## src/rtl/gpio_filter_pkg.sv

```systemverilog
// Shared defaults and types for the GPIO input synchroniser/glitch filter.
package gpio_filter_pkg;

    localparam int unsigned GPIO_SYNC_STAGES_DEF = 2;
    localparam int unsigned GPIO_FILT_CNT_W_DEF  = 8;

    typedef logic [GPIO_FILT_CNT_W_DEF-1:0] gpio_filt_cnt_t;

endpackage

```

## src/rtl/gpio_filter_cell.sv

```systemverilog
// One pin's stability counter, threshold compare, filtered level and sticky glitch flag.
// Optional glitch flag enabled by macro GPIO_FILTER_GLITCH_EN.
module gpio_filter_cell
    import gpio_filter_pkg::*;
#(
    parameter int unsigned CNT_WIDTH = GPIO_FILT_CNT_W_DEF
) (
    input  logic                 clk,
    input  logic                 rst,
    input  logic                 i_sync,
    input  logic                 i_en,
    input  logic [CNT_WIDTH-1:0] i_thr,
    input  logic                 i_glitch_clr,
    output logic                 o_filt,
    output logic                 o_glitch
);

    logic [CNT_WIDTH-1:0] r_cnt;
    logic                 r_filt;
    logic                 w_diff;
    logic                 w_accept;
    logic                 w_break;

    assign w_diff   = i_sync ^ r_filt;
    // ">=" so a threshold lowered below the running count accepts at once
    assign w_accept = w_diff && (r_cnt >= i_thr);
    assign w_break  = i_en && !w_diff && (r_cnt != '0);

    // Counter stays below i_thr while counting, so it can never wrap
    always_ff @(posedge clk or posedge rst) begin
        if (rst) begin
            r_cnt  <= '0;
            r_filt <= 1'b0;
        end else if (!i_en) begin
            r_filt <= i_sync;
            r_cnt  <= '0;
        end else if (w_accept) begin
            r_filt <= i_sync;
            r_cnt  <= '0;
        end else if (w_diff) begin
            r_cnt  <= r_cnt + CNT_WIDTH'(1);
        end else begin
            r_cnt  <= '0;
        end
    end

    assign o_filt = r_filt;

`ifdef GPIO_FILTER_GLITCH_EN
    logic r_glitch;

    // Set has priority over a simultaneous clear
    always_ff @(posedge clk or posedge rst) begin
        if (rst) begin
            r_glitch <= 1'b0;
        end else if (w_break) begin
            r_glitch <= 1'b1;
        end else if (i_glitch_clr) begin
            r_glitch <= 1'b0;
        end
    end

    assign o_glitch = r_glitch;
`else
    logic w_unused_glitch;

    assign w_unused_glitch = i_glitch_clr ^ w_break;
    assign o_glitch        = 1'b0;
`endif

endmodule

```

## src/rtl/gpio_input_filter.sv

```systemverilog
// Per-pin pad synchroniser plus consecutive-cycle glitch filter feeding the GPIO edge detector.
// Sticky glitch_det flags are built only when GPIO_FILTER_GLITCH_EN is defined.
module gpio_input_filter
    import gpio_filter_pkg::*;
#(
    parameter int unsigned WIDTH       = 1,
    parameter int unsigned SYNC_STAGES = GPIO_SYNC_STAGES_DEF,
    parameter int unsigned CNT_WIDTH   = GPIO_FILT_CNT_W_DEF
) (
    input  logic                 clk,
    input  logic                 rst,
    input  logic [WIDTH-1:0]     pin_in,
    input  logic [WIDTH-1:0]     filt_en,
    input  logic [CNT_WIDTH-1:0] filt_cycles,
    output logic [WIDTH-1:0]     sync_out,
    output logic [WIDTH-1:0]     filt_out,
    output logic [WIDTH-1:0]     glitch_det,
    input  logic [WIDTH-1:0]     glitch_clr
);

    logic [WIDTH-1:0] r_sync [SYNC_STAGES];
    logic [WIDTH-1:0] w_sync;

    // Multi-flop synchroniser for the asynchronous pad inputs
    always_ff @(posedge clk or posedge rst) begin
        if (rst) begin
            for (int unsigned i = 0; i < SYNC_STAGES; i++) begin
                r_sync[i] <= '0;
            end
        end else begin
            r_sync[0] <= pin_in;
            for (int unsigned i = 1; i < SYNC_STAGES; i++) begin
                r_sync[i] <= r_sync[i-1];
            end
        end
    end

    assign w_sync   = r_sync[SYNC_STAGES-1];
    assign sync_out = w_sync;

    for (genvar g = 0; g < WIDTH; g++) begin : g_cell
        gpio_filter_cell #(
            .CNT_WIDTH (CNT_WIDTH)
        ) u_cell (
            .clk          (clk),
            .rst          (rst),
            .i_sync       (w_sync[g]),
            .i_en         (filt_en[g]),
            .i_thr        (filt_cycles),
            .i_glitch_clr (glitch_clr[g]),
            .o_filt       (filt_out[g]),
            .o_glitch     (glitch_det[g])
        );
    end

endmodule
```

## config.mk

```make
export PLATFORM = asap7
export DESIGN_NAME = gpio_input_filter
export DESIGN_NICKNAME = d
export VERILOG_FILES = /design/src/rtl/gpio_filter_pkg.sv /design/src/rtl/gpio_filter_cell.sv /design/src/rtl/gpio_input_filter.sv
export SDC_FILE = /design/constraint.sdc
export NUM_CORES = 1
export LEC_CHECK = 0
export ABC_AREA = 1
export BUFFER_PORTS_ARGS = -buffer_cell BUFx2_ASAP7_75t_R
export CAP_MARGIN = 20
export CORE_MARGIN = 1
export CORE_UTILIZATION = 45
export CORNER = TC
export CTS_CLUSTER_DIAMETER = 40
export DETAILED_ROUTE_END_ITERATION = 16
export GPL_ROUTABILITY_DRIVEN = 0
export GPL_TIMING_DRIVEN = 0
export PLACE_DENSITY = 0.68
export SLEW_MARGIN = 20
export SYNTH_ARGS = -nofsm -noshare
export SYNTH_HDL_FRONTEND = slang
export SYNTH_SLANG_ARGS = --single-unit
```

## constraint.sdc

```tcl
# times in ps, capacitances in fF
create_clock -name clk -period 360 [get_ports clk]
set_input_delay 72 -clock clk [delete_from_list [all_inputs] [get_ports clk]]
set_output_delay 72 -clock clk [all_outputs]
set_load 2 [all_outputs]
```

==> results of run 1 <==
-- metal layers --
metal  wire [um]  share of wire [%]
M7             0                  0
M6             0                  0
M5            13                7.8
M4             8                4.8
M3            84                 51
M2            60                 36
-- cell families after synthesis --
| kind of cell | count (synthesis) | share of synthesized area, % |
|---|---|---|
| other | 2 | 0.7407 |
| buffers and inverters | 15 | 5.926 |
| and+or+nand+nor | 36 | 28.52 |
| DFF | 11 | 35.31 |
| xor gates and xnor gates | 14 | 19.01 |
| AOI/OAI and AO/OA | 11 | 10.49 |
-- layout by cell type, fill, tap and decap left out, drive strengths merged --
cell	n
BUF	18
OA21	1
AOI21	5
NAND2	13
AND3	1
XOR2	9
AND2	1
XNOR2	5
AO21	1
DFFASRHQN	11
OAI21	4
NAND3	1
TIEHI	11
AND4	1
TIELO	1
INV	14
NOR2	19
-- final cells by class --
class                   instances  area, um2  share of cell area, %
inverters                      14     0.6269                  4.313
clock buffers                   4     0.2916                  2.006
well taps                      36      1.050                  7.222
tie cells                      12     0.5249                  3.611
multi-input cells              61      6.853                  47.14
plain buffers                   1    0.07290                 0.5015
repair buffers                 13     0.9477                  6.520
flip-flops and latches         11      4.170                  28.69
-- power by group --
part / internal, mW / switching [mW] / total (mW)
Clock: 0.0112 / 0.0120 / 0.0232
Sequential: 0.0240 / 0.00131 / 0.0253
Combinational: 0.00727 / 0.00978 / 0.0171
-- state kept, by name (all words and copies together) (netlist names) --
register / flops
g_cell.u_cell.r_cnt: 8
r_sync: 1
sync_out: 1
g_cell.u_cell.o_filt: 1
-- worst paths after layout --
path | depth (start not counted) | slack, ps | endpoint | from
hold reg to reg | 1 | 46 | sync_out$_DFF_PP0_ | r_sync[1]$_DFF_PP0_
hold / removal | 1 | 31 | r_sync[1]$_DFF_PP0_ | pin_in
min in group asynchronous | 2 | 48 | r_sync[1]$_DFF_PP0_ | rst
setup / recovery | 8 | 100 | g_cell[0].u_cell.r_cnt[2]$_DFF_PP0_ | g_cell[0].u_cell.r_cnt[5]$_DFF_PP0_
max in group asynchronous | 2 | 291 | g_cell[0].u_cell.o_filt$_DFFE_PP0P_ | rst
setup reg to reg | 8 | 100 | g_cell[0].u_cell.r_cnt[2]$_DFF_PP0_ | g_cell[0].u_cell.r_cnt[5]$_DFF_PP0_
-- metrics by stage --
stage / hold WS (ps) / util [%]
CTS: 30.52 / 58.92
global placement: 46.90 / 57.74
floorplan: 46.63 / -
global route: 27.82 / 58.92
detailed placement: 49.08 / 57.74
finish: 30.96 / 58.92
==> flow_metrics.env, run 1 <==
export IMPL_final_cells=152
export IMPL_gr_usage_m2_pct=8.755
export IMPL_path_delay_family="flip-flops"
export IMPL_port_buffer_count=13
export IMPL_busiest_layer="M3"
export IMPL_layout_filler_cells=131
export IMPL_timing_critical_path_cells="XOR2x2, NAND2x1, NOR2x1, INVx1, OAI21x1, INVx2, NAND3x2, NOR2x1"
export IMPL_wire_per_inst_um=1.092
export IMPL_seq_area_frac_synth_pct=35.31
export IMPL_postRouteAntennaNets=0
export IMPL_dpl_cell_area_um2=14.24
export IMPL_synth_top_area_share_pct=35.31
export IMPL_post_cts_resized=0
export IMPL_core_um2=24.67
export IMPL_antenna_fix_cells=0
export IMPL_finalClockSkew_ps=2.462
export IMPL_routed_wl_um=166
export IMPL_max_cap_violations=0
export IMPL_global_route_overflow_total=0
export IMPL_hold_class="in2reg"
export IMPL_synth_ff_latch_count=11
export IMPL_clk_root_buffer_cell="BUFx2"
export IMPL_global_route_usage_total_pct=4.723
export IMPL_critical_path_arrival_ps=282
export IMPL_ys_async_sr_fraction_pct=100.0
export IMPL_report_power_total_mw=0.06557
export IMPL_post_synth_num_cell_types=18
export IMPL_numCtsBuffers=3
export IMPL_critical_path_max_stage_delay_ps=85
export IMPL_postCtsSetupBuffers=0
export IMPL_avgSynthCellArea_um2=0.1327
export IMPL_final_period_utilization_pct=72.10
export IMPL_rsz0062_at_grt="no"
export IMPL_power_density_cell_area_nw_per_um2=4511
export IMPL_detailed_route_via_count=722
export IMPL_insertion_delay_ps=40
export IMPL_cts_htree_levels=1
export IMPL_synthFlopType="DFFASRHQNx1"
export IMPL_initial_cell_density_of_the_core_pct=47.87
export IMPL_synthTopCellsByArea="DFFASRHQNx1 (35%), NOR2x1 (14%), XOR2x2 (12%)"
export IMPL_dpl_hpwl_um=145.5
export IMPL_synth_top_area_cell="DFFASRHQNx1"
export IMPL_grt_util_m3_pct=9.686
export IMPL_route_detailed_vias_per_inst=4.750
export IMPL_fin_tns_setup_ps=0
export IMPL_groute_layer_m4_usage_pct=1.002
export IMPL_final_layout_size_suffix_gt1_share_pct=31.03
export IMPL_area_delta_synth_final_pct=23.08
export IMPL_cts_tree="built"
export IMPL_timing_critical_path_from_type="flop"
export IMPL_drc=0
export IMPL_most_frequent_cells_after_synthesis="NOR2x1 (19), INVx1 (13), NAND2x1 (13)"
export IMPL_worst_path_buf_inv=2
export IMPL_num_nets_final=130
export IMPL_max_slew_margin_rel_pct=71.95
export IMPL_drt_pass1_iter_count=2
export IMPL_post_route_cell_area_um2=14.54
export IMPL_grt_first_pass_wirelength_um=295
export IMPL_number_of_clock_sinks_seen_by_cts=11
export IMPL_detailedPlace_worstSlack_ps=95.29
export IMPL_slowest_stage="DFFASRHQNx1"
export IMPL_setup_viol=0
export IMPL_fin_hold_viols=0
export IMPL_vdd_ir_drop_worst_v=0.001647
export IMPL_p_leak_nw=9.342
export IMPL_die_ar_um2=50.72
export IMPL_outcome="finished, final reports clean"
export IMPL_clockBufferDepth=2
export IMPL_clk_pin_slew_ps=21
export IMPL_setup_worst_path_class="reg2reg"
export IMPL_die_span_in_x_um=7.122
export IMPL_synthCells=89
export IMPL_synthesis_area_um2=11.81
export IMPL_first_global_vias=764
export IMPL_critical_path_max_fanout=7
export IMPL_drt_iter0_markers=3
export IMPL_critPathCaptureType="flop"
export IMPL_clock_fmax_mhz=3853
export IMPL_tightest_slew_ps=89.77
export IMPL_required_arrival_time_at_the_worst_endpoint_ps=382
export IMPL_fp_dieH_um=7.122
export IMPL_cts_hold_buffers=0
export IMPL_worst_path_most_repeated_cell="NOR2x1"
export IMPL_synth_most_common_cell="NOR2x1"
export IMPL_boundaryPins=16
export IMPL_grt_start_max_net_pins=12
export IMPL_final_min_clock_period_ps=259.5
export IMPL_dp_cells=148
export IMPL_timing_max_transition_violations_final=0
export IMPL_yosys_warnings=1
export IMPL_row_cnt=18
export IMPL_final_critical_path_setup_slack_ps=100.5
Power figures use the tool's default switching activity.
==> run 2, diff against run 1 <==
--- a/config.mk
+++ b/config.mk
@@ -15,7 +15,7 @@
 export DETAILED_ROUTE_END_ITERATION = 16
 export GPL_ROUTABILITY_DRIVEN = 0
 export GPL_TIMING_DRIVEN = 0
-export PLACE_DENSITY = 0.68
+export PLACE_DENSITY = 0.7
 export SLEW_MARGIN = 20
 export SYNTH_ARGS = -nofsm -noshare
 export SYNTH_HDL_FRONTEND = slang
==> constraint.sdc (replaced) <==
# times in ps, capacitances in fF
create_clock -name clk -period 230 [get_ports clk]
set_input_delay 46 -clock clk [delete_from_list [all_inputs] [get_ports clk]]
set_output_delay 46 -clock clk [all_outputs]
set_load 2 [all_outputs]
==> run 2 against run 1 <==
The run now ends with negative setup slack unresolved. Core utilization rose by 3.2 points. Cell count rose by 5.9%. Combinational power rose by 62%. Clock-buffer cell count did not move. Sequential share of layout area fell by 1.5 points. Clock skew fell by 0.11 ps. Routed wire length rose by 2.4%. Critical path depth did not move. Via count rose by 4.3%. Register-to-register slack got worse by 120 ps. Setup slack got worse by 120 ps. Critical path type unchanged. Critical endpoint is now g_cell[0].u_cell.r_cnt[3]$_DFF_PP0_. Largest cell class unchanged.
==> flow_metrics.env, run 2 (same netlist as run 1, synthesis figures left out) <==
export IMPL_most_common_cell_after_layout_fill_and_taps_aside="NOR2x1"
export IMPL_critical_path_max_fanout=7
export IMPL_max_slew_margin_rel_pct=72.43
export IMPL_post_cts_resized=0
export IMPL_route_detailed_vias_per_inst=4.677
export IMPL_timing_max_transition_violations_final=0
export IMPL_core_um2=24.67
export IMPL_report_power_total_mw=0.1034
export IMPL_detail_route_m4_wl_um=10
export IMPL_clk_pin_slew_ps=21
export IMPL_seq_power_share_pct=38.2
export IMPL_numCtsBuffers=3
export IMPL_critical_path_arrival_ps=270
export IMPL_initial_cell_density_of_the_core_pct=47.87
export IMPL_layout_area_seq_um2=4.170
export IMPL_worst_hold_path_endpoint="r_sync[1]$_DFF_PP0_"
export IMPL_layout_filler_cells=151
export IMPL_reg2reg_from="g_cell[0].u_cell.r_cnt[7]$_DFF_PP0_"
export IMPL_hold_ws_ps=5.361
export IMPL_die_span_in_x_um=7.122
export IMPL_cts_htree_levels=1
export IMPL_max_cap_violations=0
export IMPL_boundaryPins=16
export IMPL_outcome="complete, but fails checks"
export IMPL_rsz0062_at_grt="yes"
export IMPL_num_nets_final=139
export IMPL_row_cnt=18
export IMPL_drt_iter0_markers=8
export IMPL_setup_worst_path_class="reg2reg"
export IMPL_die_ar_um2=50.72
export IMPL_insertion_delay_ps=40
export IMPL_area_delta_synth_final_pct=29.75
export IMPL_detailedPlace_worstSlack_ps=-27.89
export IMPL_slowest_stage="DFFASRHQNx1"
export IMPL_antenna_fix_cells=0
export IMPL_reg2reg_slack_ps=-18
export IMPL_final_layout_size_suffix_gt1_share_pct=36.00
export IMPL_final_period_utilization_pct=107.6
export IMPL_hold_class="in2reg"
export IMPL_drt_pass1_iter_count=2
export IMPL_power_switching_mw=0.03625
export IMPL_detailed_route_via_count=753
export IMPL_clock_fmax_mhz=4039
export IMPL_p_leak_nw=11.16
export IMPL_routedLengthm2_um=62
export IMPL_timing_rr_end="g_cell[0].u_cell.r_cnt[3]$_DFF_PP0_"
export IMPL_clockBufferDepth=2
export IMPL_multi_input_logic_area_um2=6.853
export IMPL_worstRegToRegCells=8
export IMPL_global_route_overflow_total=0
export IMPL_m3_wirelength_um=87
export IMPL_netSwitchingFraction_pct=35.06
export IMPL_mostFrequentLayoutCells="NOR2x1 (19), BUFx2 (18), INVx1 (13), NAND2x1 (13)"
export IMPL_wire_per_inst_um=1.056
export IMPL_number_of_clock_sinks_seen_by_cts=11
export IMPL_tightest_slew_ps=88.22
export IMPL_fp_dieH_um=7.122
export IMPL_timing_critical_path_from_type="flop"
export IMPL_timing_critical_path_cells="XOR2x2, NAND2x1, NOR2x1, INVx1, OAI21x1, INVx2, NAND3x2, NOR2x1"
export IMPL_postRouteAntennaNets=0
export IMPL_cts_tree="built"
export IMPL_finalClockSkew_ps=2.349
export IMPL_internal_power_mw=0.06714
export IMPL_hp_start="pin_in"
export IMPL_grt_first_pass_wirelength_um=311
export IMPL_post_route_util_pct=62.12
export IMPL_routed_wl_um=170
export IMPL_min_delay_path_depth=1
export IMPL_final_critical_path_setup_slack_ps=-17.56
export IMPL_largest_reg_flops=8
export IMPL_registers_top_by_ff_count="g_cell.u_cell.r_cnt"
export IMPL_worst_path_most_repeated_cell="NOR2x1"
export IMPL_violations="negative setup slack"
export IMPL_critPathCaptureType="flop"
export IMPL_global_route_usage_total_pct=4.913
export IMPL_drc=0
export IMPL_first_global_vias=828
export IMPL_power_clock_fraction_pct=35.0
export IMPL_critical_path_max_stage_delay_ps=79
export IMPL_required_arrival_time_at_the_worst_endpoint_ps=252
export IMPL_power_density_cell_area_nw_per_um2=6748
export IMPL_clk_root_buffer_cell="BUFx2"
export IMPL_vdd_ir_drop_worst_v=0.002204
export IMPL_fin_hold_viols=0
export IMPL_port_buffer_count=13
export IMPL_setup_viol=9
export IMPL_final_min_clock_period_ps=247.6
export IMPL_p_comb_share_pct=26.8
export IMPL_grt_start_max_net_pins=12
export IMPL_dpl_hpwl_um=142.4
[run 2: cell types whose count changed in the layout (fill, tap and decap cells not counted)]
cell	previous run	this run
BUFx3	0	9
[run 2: repair_timing]
item | CTS | global route
setup buffers | 9 | 0
hold buffers | 0 | 0
endpoints found under the setup margin | 9 | 9
pin swaps | 5 | 1
[run 2: area by class of cell]
| type | count | share of cell area (%) |
|---|---|---|
| Tie cell | 12 | 3.425 |
| Buffer | 1 | 0.4757 |
| Clock buffer | 4 | 1.903 |
| Multi-Input combinational cell | 61 | 44.72 |
| Inverter | 14 | 4.091 |
| Timing Repair Buffer | 22 | 11.32 |
| Tap cell | 36 | 6.851 |
| Sequential cell | 11 | 27.21 |
[run 2: power by group through the flow]
stage | clock network, mW | logic (mW) | registers [mW]
4_1_cts | 0.0370 | 0.0278 | 0.0395
3_5_place_dp | 0 | 0.0268 | 0.0406
3_3_place_gp | 0 | 0.0265 | 0.0406
6_report | 0.0362 | 0.0277 | 0.0395
2_1_floorplan | 0 | 0.0196 | 0.0404
5_1_grt | 0.0390 | 0.0292 | 0.0396
[run 2: per-stage QoR]
step | setup TNS [ps] | instance area, um2 | instances
global route | -240.8 | 15.32 | 161
detailed placement | -213.2 | 14.24 | 148
finish | -133.6 | 15.32 | 161
floorplan | -81.76 | 12.25 | 99
CTS | -122.2 | 15.32 | 161
global placement | -188.3 | 14.24 | 148
[run 2: routing by layer]
metal / part of all wire, % / vias to the layer above / GRT usage, %
M7: 0 / - / 0
M6: 0 / 0 / 0
M5: 5.9 / 0 / 2.645
M4: 5.9 / 15 / 1.669
M3: 51 / 30 / 10.57
M2: 36 / 385 / 8.988
M1: - / 323 / -
[run 2: worst max-delay path by stage]
stage	slack, ps	startpoint	end
floorplan	-11	g_cell[0].u_cell.r_cnt[7]$_DFF_PP0_	g_cell[0].u_cell.r_cnt[1]$_DFF_PP0_
global placement	-25	g_cell[0].u_cell.r_cnt[7]$_DFF_PP0_	g_cell[0].u_cell.r_cnt[6]$_DFF_PP0_
detailed placement	-28	g_cell[0].u_cell.r_cnt[7]$_DFF_PP0_	g_cell[0].u_cell.r_cnt[6]$_DFF_PP0_
CTS	-16	g_cell[0].u_cell.r_cnt[7]$_DFF_PP0_	g_cell[0].u_cell.r_cnt[1]$_DFF_PP0_
global route	-30	g_cell[0].u_cell.r_cnt[7]$_DFF_PP0_	g_cell[0].u_cell.r_cnt[3]$_DFF_PP0_
finish	-18	g_cell[0].u_cell.r_cnt[7]$_DFF_PP0_	g_cell[0].u_cell.r_cnt[3]$_DFF_PP0_
[run 2: critical path: cells and delay by family, from the launching register on]
family	cells	cell delay [ps]
AOI/OAI and AO/OA	1	16
xor gates and xnor gates	1	39
buffers and inverters	2	29
DFF	1	79
and+or+nand+nor	4	64
==> run 3, diff against run 2 <==
--- a/config.mk
+++ b/config.mk
@@ -16,6 +16,7 @@
 export GPL_ROUTABILITY_DRIVEN = 0
 export GPL_TIMING_DRIVEN = 0
 export PLACE_DENSITY = 0.7
+export SKIP_CTS_REPAIR_TIMING = 1
 export SLEW_MARGIN = 20
 export SYNTH_ARGS = -nofsm -noshare
 export SYNTH_HDL_FRONTEND = slang
==> run 3 against run 2 <==
The flow still finishes with violations (negative setup slack). Routed wire length down 2.4%. Sequential cell count unchanged. Setup slack worse by 2.9 ps. Largest cell class unchanged.
==> flow_metrics.env, run 3 (same netlist as run 1, synthesis figures left out) <==
export IMPL_core_um2=24.67
export IMPL_die_ar_um2=50.72
export IMPL_dp_cells=148
export IMPL_most_common_cell_after_layout_fill_and_taps_aside="NOR2x1"
export IMPL_p_leak_nw=11.66
export IMPL_timing_critical_path_cells="BUFx3, XNOR2x2, NOR2x1, AOI21x1, OAI21x1, BUFx3, AOI21x1, NAND2x1, NAND2x1"
export IMPL_report_power_total_mw=0.1035
export IMPL_drc=0
export IMPL_insertion_delay_ps=40
export IMPL_first_global_vias=790
export IMPL_port_buffer_count=13
export IMPL_gr_usage_m2_pct=8.308
export IMPL_clock_fmax_mhz=3993
export IMPL_dpl_cell_area_um2=14.24
export IMPL_layout_filler_cells=144
export IMPL_setup_viol=9
export IMPL_busiest_layer="M3"
export IMPL_clockBufferDepth=2
export IMPL_finalClockSkew_ps=2.795
export IMPL_grt_util_m3_pct=9.623
export IMPL_timing_max_transition_violations_final=0
export IMPL_detailed_route_via_count=765
export IMPL_boundaryPins=16
export IMPL_violations="negative setup slack"
export IMPL_final_min_clock_period_ps=250.4
export IMPL_cts_htree_levels=1
export IMPL_vdd_ir_drop_worst_v=0.002188
export IMPL_tightest_slew_ps=90.57
export IMPL_postRouteAntennaNets=0
export IMPL_antenna_fix_cells=0
export IMPL_max_cap_violations=0
export IMPL_route_detailed_vias_per_inst=4.693
export IMPL_drt_iter0_markers=10
export IMPL_fp_dieH_um=7.122
export IMPL_power_density_cell_area_nw_per_um2=6645
export IMPL_area_delta_synth_final_pct=31.85
export IMPL_numCtsBuffers=3
export IMPL_registers_top_by_ff_count="g_cell.u_cell.r_cnt"
export IMPL_drt_pass1_iter_count=2
export IMPL_rsz0062_at_grt="yes"
export IMPL_critical_path_arrival_ps=276
export IMPL_final_layout_size_suffix_gt1_share_pct=38.58
export IMPL_final_period_utilization_pct=108.9
export IMPL_wire_per_inst_um=1.018
export IMPL_grt_start_max_net_pins=12
export IMPL_critical_path_max_fanout=3
export IMPL_dpl_hpwl_um=142.4
export IMPL_fin_hold_viols=0
export IMPL_hold_ws_ps=5.438
export IMPL_critPathCaptureType="flop"
export IMPL_cts_tree="built"
export IMPL_setup_worst_path_class="reg2reg"
export IMPL_num_nets_final=141
export IMPL_global_route_overflow_total=0
export IMPL_global_route_usage_total_pct=4.564
export IMPL_number_of_clock_sinks_seen_by_cts=11
export IMPL_slowest_stage="DFFASRHQNx1"
export IMPL_initial_cell_density_of_the_core_pct=47.87
export IMPL_worst_path_buf_inv=2
export IMPL_largest_reg_flops=8
export IMPL_row_cnt=18
export IMPL_post_route_cell_area_um2=15.57
export IMPL_die_span_in_x_um=7.122
export IMPL_clk_root_buffer_cell="BUFx2"
export IMPL_final_critical_path_setup_slack_ps=-20.44
export IMPL_critical_path_max_stage_delay_ps=69
export IMPL_hold_class="in2reg"
export IMPL_outcome="complete, but fails checks"
export IMPL_layout_area_seq_um2=4.170
export IMPL_multi_input_logic_area_um2=6.926
export IMPL_path_delay_family="flip-flops"
export IMPL_required_arrival_time_at_the_worst_endpoint_ps=256
export IMPL_groute_layer_m4_usage_pct=1.669
export IMPL_routed_wl_um=166
export IMPL_grt_first_pass_wirelength_um=291
export IMPL_timing_critical_path_from_type="flop"
export IMPL_max_slew_margin_rel_pct=71.70
export IMPL_final_cells=163
export IMPL_clk_pin_slew_ps=21
export IMPL_mostFrequentLayoutCells="NOR2x1 (19), BUFx2 (18), INVx1 (13)"
==> run 3: cell types whose count changed in the layout (fill, tap and decap cells not counted), sizes merged <==
| cell | delta |
|---|---|
| BUF | +2 |
==> run 3: cell type report <==
| class | count | area share (%) |
|---|---|---|
| Multi-Input combinational cell | 61 | 44.48 |
| Tie cell | 12 | 3.371 |
| Tap cell | 36 | 6.742 |
| Inverter | 14 | 4.026 |
| Buffer | 1 | 0.4682 |
| Clock buffer | 4 | 1.873 |
| Sequential cell | 11 | 26.78 |
| Timing Repair Buffer | 24 | 12.27 |
==> run 3: worst register-to-register path, stage delays in order, from the launching register on <==
cell         delay [ps]
DFFASRHQNx1          69
BUFx3                29
XNOR2x2              30
NOR2x1               10
AOI21x1              18
OAI21x1              19
BUFx3                23
AOI21x1              12
NAND2x1              12
NAND2x1              14
==> run 3: path summary, 6_finish.rpt <==
kind / cells after the start / start / end / slack [ps]
max in group asynchronous: 2 / rst / g_cell[0].u_cell.r_cnt[3]$_DFF_PP0_ / 186
min in group asynchronous: 2 / rst / g_cell[0].u_cell.o_filt$_DFFE_PP0P_ / 22
min reg2reg: 1 / r_sync[1]$_DFF_PP0_ / sync_out$_DFF_PP0_ / 49
max: 9 / g_cell[0].u_cell.r_cnt[7]$_DFF_PP0_ / g_cell[0].u_cell.o_filt$_DFFE_PP0P_ / -20
max reg2reg: 9 / g_cell[0].u_cell.r_cnt[7]$_DFF_PP0_ / g_cell[0].u_cell.o_filt$_DFFE_PP0P_ / -20
min: 1 / pin_in / r_sync[1]$_DFF_PP0_ / 5
==> run 3: power breakdown <==
group	internal [mW]	switching, mW
Sequential	0.0375	0.00200
Clock	0.0176	0.0189
Combinational	0.0119	0.0155
Total	0.0670	0.0364
==> run 3: metrics by stage <==
step | worst slack [ps] | utilization, % | TNS [ps]
after floorplan | -10.66 | - | -81.76
after global placement | -25.12 | 57.74 | -188.3
after detailed placement | -27.89 | 57.74 | -213.2
after CTS | -29.28 | 58.92 | -227.9
after global routing | -30.93 | 63.12 | -225.6
final | -20.44 | 63.12 | -129.8
==> run 3: per-layer routing <==
metal | vias up | wire length, um
M1 | 327 | -
M3 | 29 | 84
M4 | 15 | 8
M5 | 0 | 9
M6 | 0 | 0
M2 | 394 | 64
M7 | - | 0
